## src/rtl/way3_err_monitor.sv

```systemverilog
// way3_err_monitor: edge-detects voter error flags into saturating counters, sticky flags, irq and a scrub sequencer.
// Optional scrub-ack watchdog enabled by defining WAY3_ERR_MON_TIMEOUT_EN.
module way3_err_monitor #(
  parameter int unsigned N      = 4,
  parameter int unsigned CW     = 16,
  parameter int unsigned THRESH = 8,
  parameter int unsigned TO_CYC = 64,
  localparam int unsigned IW    = (N > 1) ? $clog2(N) : 1
) (
  input  logic          clk_i,
  input  logic          rst_i,
  input  logic [N-1:0]  err1_i,
  input  logic [N-1:0]  err2_i,
  input  logic          clear_i,
  output logic [CW-1:0] err1_cnt_o,
  output logic [CW-1:0] err2_cnt_o,
  output logic [N-1:0]  err1_sticky_o,
  output logic [N-1:0]  err2_sticky_o,
  output logic          irq_o,
  output logic          scrub_req_o,
  output logic [IW-1:0] scrub_id_o,
  input  logic          scrub_ack_i,
  output logic          timeout_o
);
  localparam int unsigned SW = CW + 6;
  typedef enum logic {IDLE, REQ} st_t;
  st_t           state_q, state_d;
  logic [N-1:0]  s1e1_q, s2e1_q, s1e2_q, s2e2_q;
  logic [N-1:0]  stk1_q, stk1_d, stk2_q, stk2_d, pend_q, pend_d;
  logic [CW-1:0] cnt1_q, cnt1_d, cnt2_q, cnt2_d;
  logic [IW-1:0] id_q, id_d;
  logic          irq_q, irq_d, rearm_q, rearm_d;
  logic [N-1:0]  ev1, ev2, id_mask, clr_mask;
  logic          ack_ok, to_hit;
  function automatic logic [CW-1:0] sat_add(input logic [CW-1:0] b, input logic [N-1:0] ev);
    logic [SW-1:0] s;
    s = SW'(b);
    for (int i = 0; i < N; i++) s = s + SW'(ev[i]);
    return (s > SW'({CW{1'b1}})) ? {CW{1'b1}} : s[CW-1:0];
  endfunction
  function automatic logic [IW-1:0] lowest(input logic [N-1:0] p);
    logic [IW-1:0] r;
    r = '0;
    for (int i = N - 1; i >= 0; i--) if (p[i]) r = IW'(i);
    return r;
  endfunction
  always_ff @(posedge clk_i) begin
    if (rst_i) begin
      s1e1_q  <= '0;
      s2e1_q  <= '0;
      s1e2_q  <= '0;
      s2e2_q  <= '0;
      cnt1_q  <= '0;
      cnt2_q  <= '0;
      stk1_q  <= '0;
      stk2_q  <= '0;
      pend_q  <= '0;
      irq_q   <= 1'b0;
      id_q    <= '0;
      rearm_q <= 1'b0;
      state_q <= IDLE;
    end else begin
      s1e1_q  <= err1_i;
      s2e1_q  <= s1e1_q;
      s1e2_q  <= err2_i;
      s2e2_q  <= s1e2_q;
      cnt1_q  <= cnt1_d;
      cnt2_q  <= cnt2_d;
      stk1_q  <= stk1_d;
      stk2_q  <= stk2_d;
      pend_q  <= pend_d;
      irq_q   <= irq_d;
      id_q    <= id_d;
      rearm_q <= rearm_d;
      state_q <= state_d;
    end
  end
  always_comb begin
    ev1      = s1e1_q & ~s2e1_q;
    ev2      = s1e2_q & ~s2e2_q;
    id_mask  = N'(1) << id_q;
    ack_ok   = (state_q == REQ) && scrub_ack_i;
    // an err1 event on the voter being scrubbed re-arms it so the ack does not retire it
    clr_mask = ((ack_ok && !rearm_q) || to_hit) ? id_mask : '0;
    pend_d   = ((pend_q & ~clr_mask) | ev1) & ~ev2;
    rearm_d  = (state_q == REQ) && !ack_ok && !to_hit && !(|(ev2 & id_mask)) && (rearm_q || |(ev1 & id_mask));
    cnt1_d   = sat_add(clear_i ? '0 : cnt1_q, ev1);
    cnt2_d   = sat_add(clear_i ? '0 : cnt2_q, ev2);
    stk1_d   = (clear_i ? '0 : stk1_q) | ev1;
    stk2_d   = (clear_i ? '0 : stk2_q) | ev2;
    irq_d    = !clear_i && ((32'(cnt1_q) >= THRESH) || (|stk2_q) || timeout_o);
    state_d  = (state_q == IDLE) ? ((|pend_q) ? REQ : IDLE) : ((ack_ok || to_hit) ? IDLE : REQ);
    id_d     = (state_q == IDLE && |pend_q) ? lowest(pend_q) : id_q;
  end
`ifdef WAY3_ERR_MON_TIMEOUT_EN
  localparam int unsigned TW = $clog2(TO_CYC + 1);
  logic [TW-1:0] wd_q;
  logic          to_q;
  always_ff @(posedge clk_i) begin
    if (rst_i) begin
      wd_q <= '0;
      to_q <= 1'b0;
    end else begin
      wd_q <= (state_q == REQ) ? wd_q + 1'b1 : '0;
      to_q <= to_hit || (to_q && !clear_i);
    end
  end
  assign to_hit    = (state_q == REQ) && !scrub_ack_i && (wd_q == TW'(TO_CYC - 1));
  assign timeout_o = to_q;
`else
  assign to_hit    = 1'b0 && (TO_CYC > 0);
  assign timeout_o = 1'b0;
`endif
  assign err1_cnt_o    = cnt1_q;
  assign err2_cnt_o    = cnt2_q;
  assign err1_sticky_o = stk1_q;
  assign err2_sticky_o = stk2_q;
  assign irq_o         = irq_q;
  assign scrub_req_o   = (state_q == REQ);
  assign scrub_id_o    = id_q;
endmodule

```

## config.mk

```make
export PLATFORM = ihp-sg13g2
export DESIGN_NAME = way3_err_monitor
export DESIGN_NICKNAME = d
export VERILOG_FILES = /design/src/rtl/way3_err_monitor.sv
export SDC_FILE = /design/constraint.sdc
export NUM_CORES = 1
export LEC_CHECK = 0
export ABC_CLOCK_PERIOD_IN_PS = 2900
export BUFFER_PORTS_ARGS = -buffer_cell sg13g2_buf_4
export CORE_UTILIZATION = 35
export CTS_CLUSTER_DIAMETER = 50
export DETAILED_ROUTE_END_ITERATION = 10
export PLACE_DENSITY = 0.6
export SKIP_CTS_REPAIR_TIMING = 1
export SYNTH_ARGS = -nofsm -noshare
export SYNTH_HDL_FRONTEND = slang
export SYNTH_SLANG_ARGS = --single-unit
```

## constraint.sdc

```tcl
create_clock -name clk_i -period 2.9 [get_ports clk_i]
set_input_delay 0.435 -clock clk_i [delete_from_list [all_inputs] [get_ports clk_i]]
set_output_delay 0.435 -clock clk_i [all_outputs]
set_load 0.05 [all_outputs]
```

==> results.tsv, run 1 <==
metric	value	unit
status	finished, violations left	
violated checks	fanout limit	
Final Critical Period	2.07	ns
CORE AREA	0.0197	mm2
startpoint class of the critical path	register	
sequential area share after synthesis	0.454	
Crit Path Max Fanout	7	
CTS tree	built	
Power Total	2690	uW
Clock Skew	0.0105	ns
Largest delay share family, worst path	simple AND/OR/NAND/NOR gates	
antenna violations before repair	0	
CTS root buffer	buf_8	
Synth Register Bits	65	
Die Wd	177	um
Fmax	483	MHz
1st-pass router iterations	4	
fin worst setup slack	0.830	ns
die area	0.0312	mm2
CP bufs+invs	1	
Final Hold Fails	0	
Mean Syn Cell Area	16.2	um2
Worst path slowest cell	nand4_1	
Tapcells	0	
H-tree depth	4	
Setup WS pre-CTS	0.794	ns
final wirelength	13.2	mm
Starting Density	0.355	
CTS Buffer Depth	2	
RSZ-0062 raised after global routing	false	
Total Routing Usage GR	0.0600	
hold crit path type	reg2reg	
relative slew slack	0.850	
Tightest Pin Transition	0.377	ns
# IOs	57	
critical path endpoint category	register	
max-fanout violation count	1	
vias in the first global route	3409	
Syn-to-layout area delta	25.4	%
critical path data arrival time	2.24	ns
port bufs	55	
Final ANT Viol Nets	0	
Synth Cell Area	0.00701	mm2
static leakage	0.735	uW
# rows	37	
worst path cell trace	nor2b_1 -> xnor2_1 -> mux2_2 -> a21oi_2 -> nand4_1 -> buf_1 -> a21o_1 -> a21oi_1	
Final Cycle Share	0.714	
DRT iter0 DRCs	173	
gr ovfl total	0	
# DRC	0	
P per Cell Area	306	mW/mm2
wire length of the first global-routing pass	21.5	mm
n_diodes	0	
Placed Cells	539	
Clock Latency Late Sink	0.30	ns
hpwl dp	10.2	mm
WP data required	3.07	ns
final net count	570	
VDD IR-drop max	2.97	mV
setup_tns	0	ns
largest net degree at the start of global routing	17	
Syn Inst Count	433	
GP Congestion	0.474	
Sink Count	65	
CP peak stage delay	0.38	ns
DR WL/cell	23.2	um
share of layout cells above drive strength 1	0.161	
Num CTS Buffers	17	
Synth cell types	39	
DR vias/cell	5.89	
Setup Viol. Count Final	0	
max_cap viols	0	
via count	3363	
Top FF cell, synth	dfrbpq_1	
Final Max Tran Viols	0	
YS warnings	1	
WS Path Type	reg2reg	
fin cells	571	
Die Ht	177	um
CTS clock-pin slew for the worst setup and hold paths	0.03	ns
worst paths after layout:
kind	from	end	slack, ns	depth (start not counted)
min reg2reg	s1e1_q[0]	s2e1_q[0]	0.27	1
max	s1e2_q[3]	err2_cnt_o[9]	0.83	8
max reg2reg	s1e2_q[3]	err2_cnt_o[9]	0.83	8
min	s1e1_q[0]	s2e1_q[0]	0.27	1
registers in the layout, summed over array words and instances, names as in the netlist, 2 cells and up:
signal         flops
err1_cnt_o        16
s1e1_q             4
s2e2_q             4
err1_sticky_o      4
scrub_id_o         2
pend_q             4
err2_sticky_o      4
err2_cnt_o        16
s1e2_q             4
s2e1_q             4
synthesized netlist by cell type, drive strengths merged (3+ instances only):
cell / n / area (um2)
or3: 3 / 39.9
a21oi: 39 / 365
or2: 6 / 59.9
or4: 3 / 47.2
buf: 35 / 472
inv: 12 / 65.3
dfrbpq: 65 / 3180
nand2: 28 / 203
xor2: 4 / 58.1
and2: 7 / 63.5
nor2: 31 / 225
xnor2: 14 / 203
nor3: 25 / 227
nand3: 20 / 181
nor4: 9 / 98.0
a221oi: 10 / 145
nor2b: 39 / 372
mux2: 6 / 118
and3: 9 / 114
a21o: 5 / 63.5
and4: 6 / 87.1
nand4: 13 / 142
a22oi: 4 / 43.4
o21ai: 20 / 181
nand2b: 15 / 147
layer usage:
layer,GRT usage,vias to the layer above,wire length (um)
Metal5,0,-,0
Metal4,0,0,336
Metal3,0.101,81,6270
Metal2,0.143,1518,6620
Metal1,-,1764,-
layout by cell type, fill, tap and decap left out, types with 14 or more instances in the layout:
master	Yosys	routed
buf_1	12	22
xnor2_1	14	14
nand2_1	28	28
nand3_1	20	20
o21ai_1	20	20
buf_16	0	16
nor3_1	25	25
tiehi	1	65
dfrbpq_1	65	65
buf_4	11	55
nor2_1	31	31
inv_1	12	27
nor2b_1	34	34
a21oi_1	37	37
final cells by class:
class / count / area [um2]
fillers: 1208 / 10900
flip-flops and latches: 65 / 3180
clock buffers: 17 / 749
repair buffers: 77 / 958
inverters: 12 / 65.3
clock inverters: 15 / 81.6
multi-input cells: 319 / 3270
tie cells: 66 / 479
kinds of logic (layout without fill, tap and decap cells):
kind of cell / after synthesis / in the layout / synth area share
xor gates and xnor gates: 18 / 18 / 0.0373
buffers and inverters: 47 / 121 / 0.0766
and+or+nand+nor: 215 / 215 / 0.288
AOI/OAI and AO/OA: 78 / 78 / 0.114
other: 2 / 66 / 0.00207
DFF: 65 / 65 / 0.454
muxes: 8 / 8 / 0.0277
report_power, final:
group          switching (uW)  internal [uW]  total [uW]
Clock                     340            839        1180
Combinational             135           93.1         228
Sequential               23.1           1260        1280
Total                     498           2190        2690
per-stage QoR:
step,cell area (um2),hold slack (ns),utilization
after global placement,7960,0.263,0.403
final,8790,0.272,0.445
after detailed placement,7960,0.267,0.403
after floorplan,7470,0.256,-
after global routing,8790,0.266,0.445
after CTS,8790,0.275,0.445
Power figures use the tool's default switching activity.
==> run 2: changes to the inputs <==
ABC_CLOCK_PERIOD_IN_PS = 1900   (was 2900)
PLACE_DENSITY = 0.62   (was 0.6)
clock period = 1.9 ns   (was 2.9 ns; I/O delays follow)
==> results.tsv, run 2 (synthesis results as in run 1) <==
metric	value	unit	change
CTS clock-pin slew for the worst setup and hold paths	0.03	ns	about the same
H-tree depth	4		unchanged
# fillers	1210		+0.17%
DRT iter0 DRCs	166		-4.0%
WP data required	2.06	ns	-1.01 ns
violated checks	fanout limit		
via count	3359		-0.12%
Fmax	574	MHz	+19%
CTS tree	built		
wire length on Metal4	249	um	-26%
most frequent cells in the layout	dfrbpq_1, tiehi, buf_4, a21oi_1, nor2b_1		
Final Hold Fails	0		unchanged
antenna violations before repair	0		unchanged
setup_tns	0	ns	unchanged
CORE AREA	0.0197	mm2	unchanged
Final Critical Period	1.74	ns	-0.327 ns
gr ovfl total	0		unchanged
Final Cycle Share	0.917		+0.203
status	finished, violations left		
1st-pass router iterations	4		unchanged
Starting Density	0.355		unchanged
Tightest Pin Transition	0.327	ns	-0.0507 ns
Tapcells	0		unchanged
max_cap viols	0		unchanged
Die Wd	177	um	unchanged
Num CTS Buffers	17		unchanged
n_diodes	0		unchanged
Die Ht	177	um	unchanged
Clock Latency Late Sink	0.30	ns	about the same
DR WL Metal3	6.09	mm	-2.9%
wire length of the first global-routing pass	22.1	mm	+2.7%
DR WL/cell	23.8	um	+2.8%
sum of routed wire segments on Metal2	7.43	mm	+12%
VDD IR-drop max	4.14	mV	+39%
critical path endpoint category	register		
RSZ-0062 raised after global routing	false		
share of layout cells above drive strength 1	0.159		-0.00195
Setup Viol. Count Final	0		unchanged
final net count	577		+1.2%
# rows	37		unchanged
Sink Count	65		unchanged
CTS root buffer	buf_8		
static leakage	0.730	uW	-0.60%
relative slew slack	0.870		+0.0202
worst reg-to-reg setup slack	0.16	ns	-0.67 ns
Crit Path Max Fanout	8		+1
port bufs	55		unchanged
GP Congestion	0.467		-1.4%
# DRC	0		unchanged
hpwl dp	10.5	mm	+3.1%
largest net degree at the start of global routing	17		unchanged
Clock Skew	0.0106	ns	+0.0000108 ns
Final Max Tran Viols	0		unchanged
startpoint class of the critical path	register		
die area	0.0312	mm2	unchanged
max-fanout violation count	1		unchanged
WS Path Type	reg2reg		
hold crit path type	in2reg		
DR vias/cell	5.81		-1.3%
Syn-to-layout area delta	26.1	%	
Total Routing Usage GR	0.0621		+0.00210
Final ANT Viol Nets	0		unchanged
vias in the first global route	3413		+0.12%
critical path data arrival time	1.90	ns	-0.34 ns
CTS Buffer Depth	2		unchanged
Hold WS	0.140	ns	-0.132 ns
# IOs	57		unchanged
P per Cell Area	467	mW/mm2	+53%
final wirelength	13.8	mm	+4.1%
run 2: worst paths after layout:
| kind | from | end | cells after the start |
|---|---|---|---|
| min | err2_i[0] | s1e2_q[0] | 2 |
| min reg2reg | s1e1_q[1] | s2e1_q[1] | 1 |
| max reg2reg | s1e1_q[0] | err1_cnt_o[6] | 7 |
| max | s1e1_q[0] | err1_cnt_o[6] | 7 |
run 2: critical path, cell delays in order (launching register included):
cell and delay [ns]:
dfrbpq_1 0.18, nor2b_2 0.21, xnor2_1 0.28, mux2_2 0.25, a221oi_1 0.19, o21ai_1 0.19, or4_1 0.27, o21ai_1 0.05
run 2: metrics by stage:
step                       util  cells  instance area [um2]  power [uW]  setup WS (ns)
after floorplan               -    497                 7470        2240          0.372
after global placement    0.406    546                 8010        2310          0.205
after detailed placement  0.406    546                 8010        2320          0.179
after CTS                 0.448    578                 8840        4160          0.172
after global routing      0.448    578                 8840        4260         0.0108
final                     0.448    578                 8840        4130          0.157
run 2: cell type report:
type / count / area [um2] / share of cell area
tie cells: 66 / 479 / 0.0542
flip-flops and latches: 65 / 3180 / 0.360
multi-input cells: 319 / 3270 / 0.370
repair buffers: 84 / 1010 / 0.114
clock inverters: 15 / 81.6 / 0.00923
clock buffers: 17 / 749 / 0.0848
inverters: 12 / 65.3 / 0.00739
run 2: routing by layer:
metal,GRT usage,part of all wire,up-vias
Metal1,-,-,1776
Metal2,0.155,0.54,1518
Metal3,0.0993,0.44,65
Metal4,0,0.018,0
Metal5,0,0,-
run 2: power breakdown:
group,switching [uW],internal (uW)
sequential,37.7,1920
clock,539,1280
combinational,208,143
total,785,3340
==> run 3: changes to the inputs <==
HOLD_SLACK_MARGIN = 0.15   (was unset)
==> results.tsv, run 3 (synthesis results as in run 1) <==
metric	value	unit	change
setup_tns	0	ns	unchanged
Final Hold Fails	0		unchanged
P per Cell Area	461	mW/mm2	-1.3%
Final ANT Viol Nets	0		unchanged
Hold WS	0.177	ns	+0.0373 ns
Final Cycle Share	0.918		+0.00104
sw frac	0.190		-0.000470
max_cap viols	0		unchanged
fin worst setup slack	0.155	ns	-0.00197 ns
CTS tree	built		
port bufs	55		unchanged
Setup Viol. Count Final	0		unchanged
largest net degree at the start of global routing	17		unchanged
Die Wd	177	um	unchanged
die area	0.0312	mm2	unchanged
Syn-to-layout area delta	28.0	%	
share of layout cells above drive strength 1	0.157		-0.00217
max-fanout violation count	1		unchanged
Starting Density	0.355		unchanged
# DRC	0		unchanged
Die Ht	177	um	unchanged
hold crit path type	in2reg		
GP Congestion	0.467		unchanged
sequential share of power	0.473		about the same
RSZ-0062 raised after global routing	false		
CTS Buffer Depth	2		unchanged
gr ovfl total	0		unchanged
DRT iter0 DRCs	123		-26%
CORE AREA	0.0197	mm2	unchanged
CTS root buffer	buf_8		
critical path data arrival time	1.90	ns	about the same
Final Max Tran Viols	0		unchanged
most frequent cells in the layout	dfrbpq_1, tiehi, buf_4, a21oi_1, nor2b_1		
Power Total	4140	uW	+0.20%
Tapcells	0		unchanged
1st-pass router iterations	4		unchanged
hpwl dp	10.5	mm	unchanged
status	finished, violations left		
# IOs	57		unchanged
Total Routing Usage GR	0.0621		unchanged
violated checks	fanout limit		
n_diodes	0		unchanged
clock power share	0.440		about the same
WP data required	2.06	ns	about the same
final net count	585		+1.4%
# fillers	1201		-0.74%
wire length of the first global-routing pass	22.1	mm	unchanged
VDD IR-drop max	4.16	mV	+0.43%
via count	3388		+0.86%
DR WL/cell	23.5	um	-1.3%
WS Path Type	reg2reg		
Placed Cells	546		unchanged
fin cells	586		+1.4%
vias in the first global route	3413		unchanged
Sink Count	65		unchanged
Psw	784	uW	about the same
Final Critical Period	1.75	ns	+0.00197 ns
startpoint class of the critical path	register		
relative slew slack	0.869		about the same
Tightest Pin Transition	0.328	ns	+0.00186 ns
antenna violations before repair	0		unchanged
CTS clock-pin slew for the worst setup and hold paths	0.03	ns	about the same
Num CTS Buffers	17		unchanged
Clock Skew	0.0106	ns	+0.0000508 ns
final wirelength	13.8	mm	+0.12%
Clock Latency Late Sink	0.30	ns	about the same
Setup WS pre-CTS	0.179	ns	unchanged
H-tree depth	4		unchanged
critical path endpoint category	register		
Fmax	573	MHz	-0.11%
Crit Path Max Fanout	8		unchanged
static leakage	0.725	uW	-0.70%
DR vias/cell	5.78		-0.51%
Int Power	3350	uW	+0.26%
Gate power share	0.087		+0.002
# rows	37		unchanged
## run 3: changes by cell type in the layout (fill, tap and decap cells not counted), sizes merged
cell,before,now
dlygate4sd3,0,8
## run 3: critical path, cell delays in order (launching register included)
cell,delay (ns)
dfrbpq_1,0.18
nor2b_2,0.21
xnor2_1,0.28
mux2_2,0.25
a221oi_1,0.19
o21ai_1,0.19
or4_1,0.27
o21ai_1,0.05
## run 3: path summary, 6_finish.rpt
path	from	to	cells after the start	slack, ns
worst max register to register	s1e1_q[0]	err1_cnt_o[6]	7	0.15
worst min-delay path	scrub_ack_i	scrub_req_o	2	0.18
worst min register to register	s1e1_q[1]	s2e1_q[1]	1	0.28
worst max-delay path	s1e1_q[0]	err1_cnt_o[6]	7	0.15
## run 3: per-layer routing
metal / wire [um] / vias up / global-route usage
Metal4: 235 / 2 / 0
Metal1: - / 1791 / -
Metal5: 36 / - / 0
Metal3: 6040 / 67 / 0.0993
Metal2: 7470 / 1528 / 0.155
## run 3: metrics by stage
stage | instance area [um2] | utilization
after global routing | 8970 | 0.455
after CTS | 8840 | 0.448
final | 8970 | 0.455
after floorplan | 7470 | -
after detailed placement | 8010 | 0.406
after global placement | 8010 | 0.406
## run 3: power groups by stage
stage | Combinational, uW | Clock (uW) | Sequential, uW
2_1_floorplan | 231 | 0 | 2010
3_3_place_gp | 345 | 0 | 1970
3_5_place_dp | 348 | 0 | 1970
4_1_cts | 350 | 1850 | 1960
5_1_grt | 394 | 1920 | 1960
6_report | 361 | 1820 | 1960
## run 3: final cells by class
| class | count | area (um2) | area share |
|---|---|---|---|
| flip-flops and latches | 65 | 3180 | 0.355 |
| repair buffers | 92 | 1140 | 0.127 |
| multi-input cells | 319 | 3270 | 0.365 |
| tie cells | 66 | 479 | 0.0534 |
| clock buffers | 17 | 749 | 0.0835 |
| inverters | 12 | 65.3 | 0.00728 |
| clock inverters | 15 | 81.6 | 0.00910 |
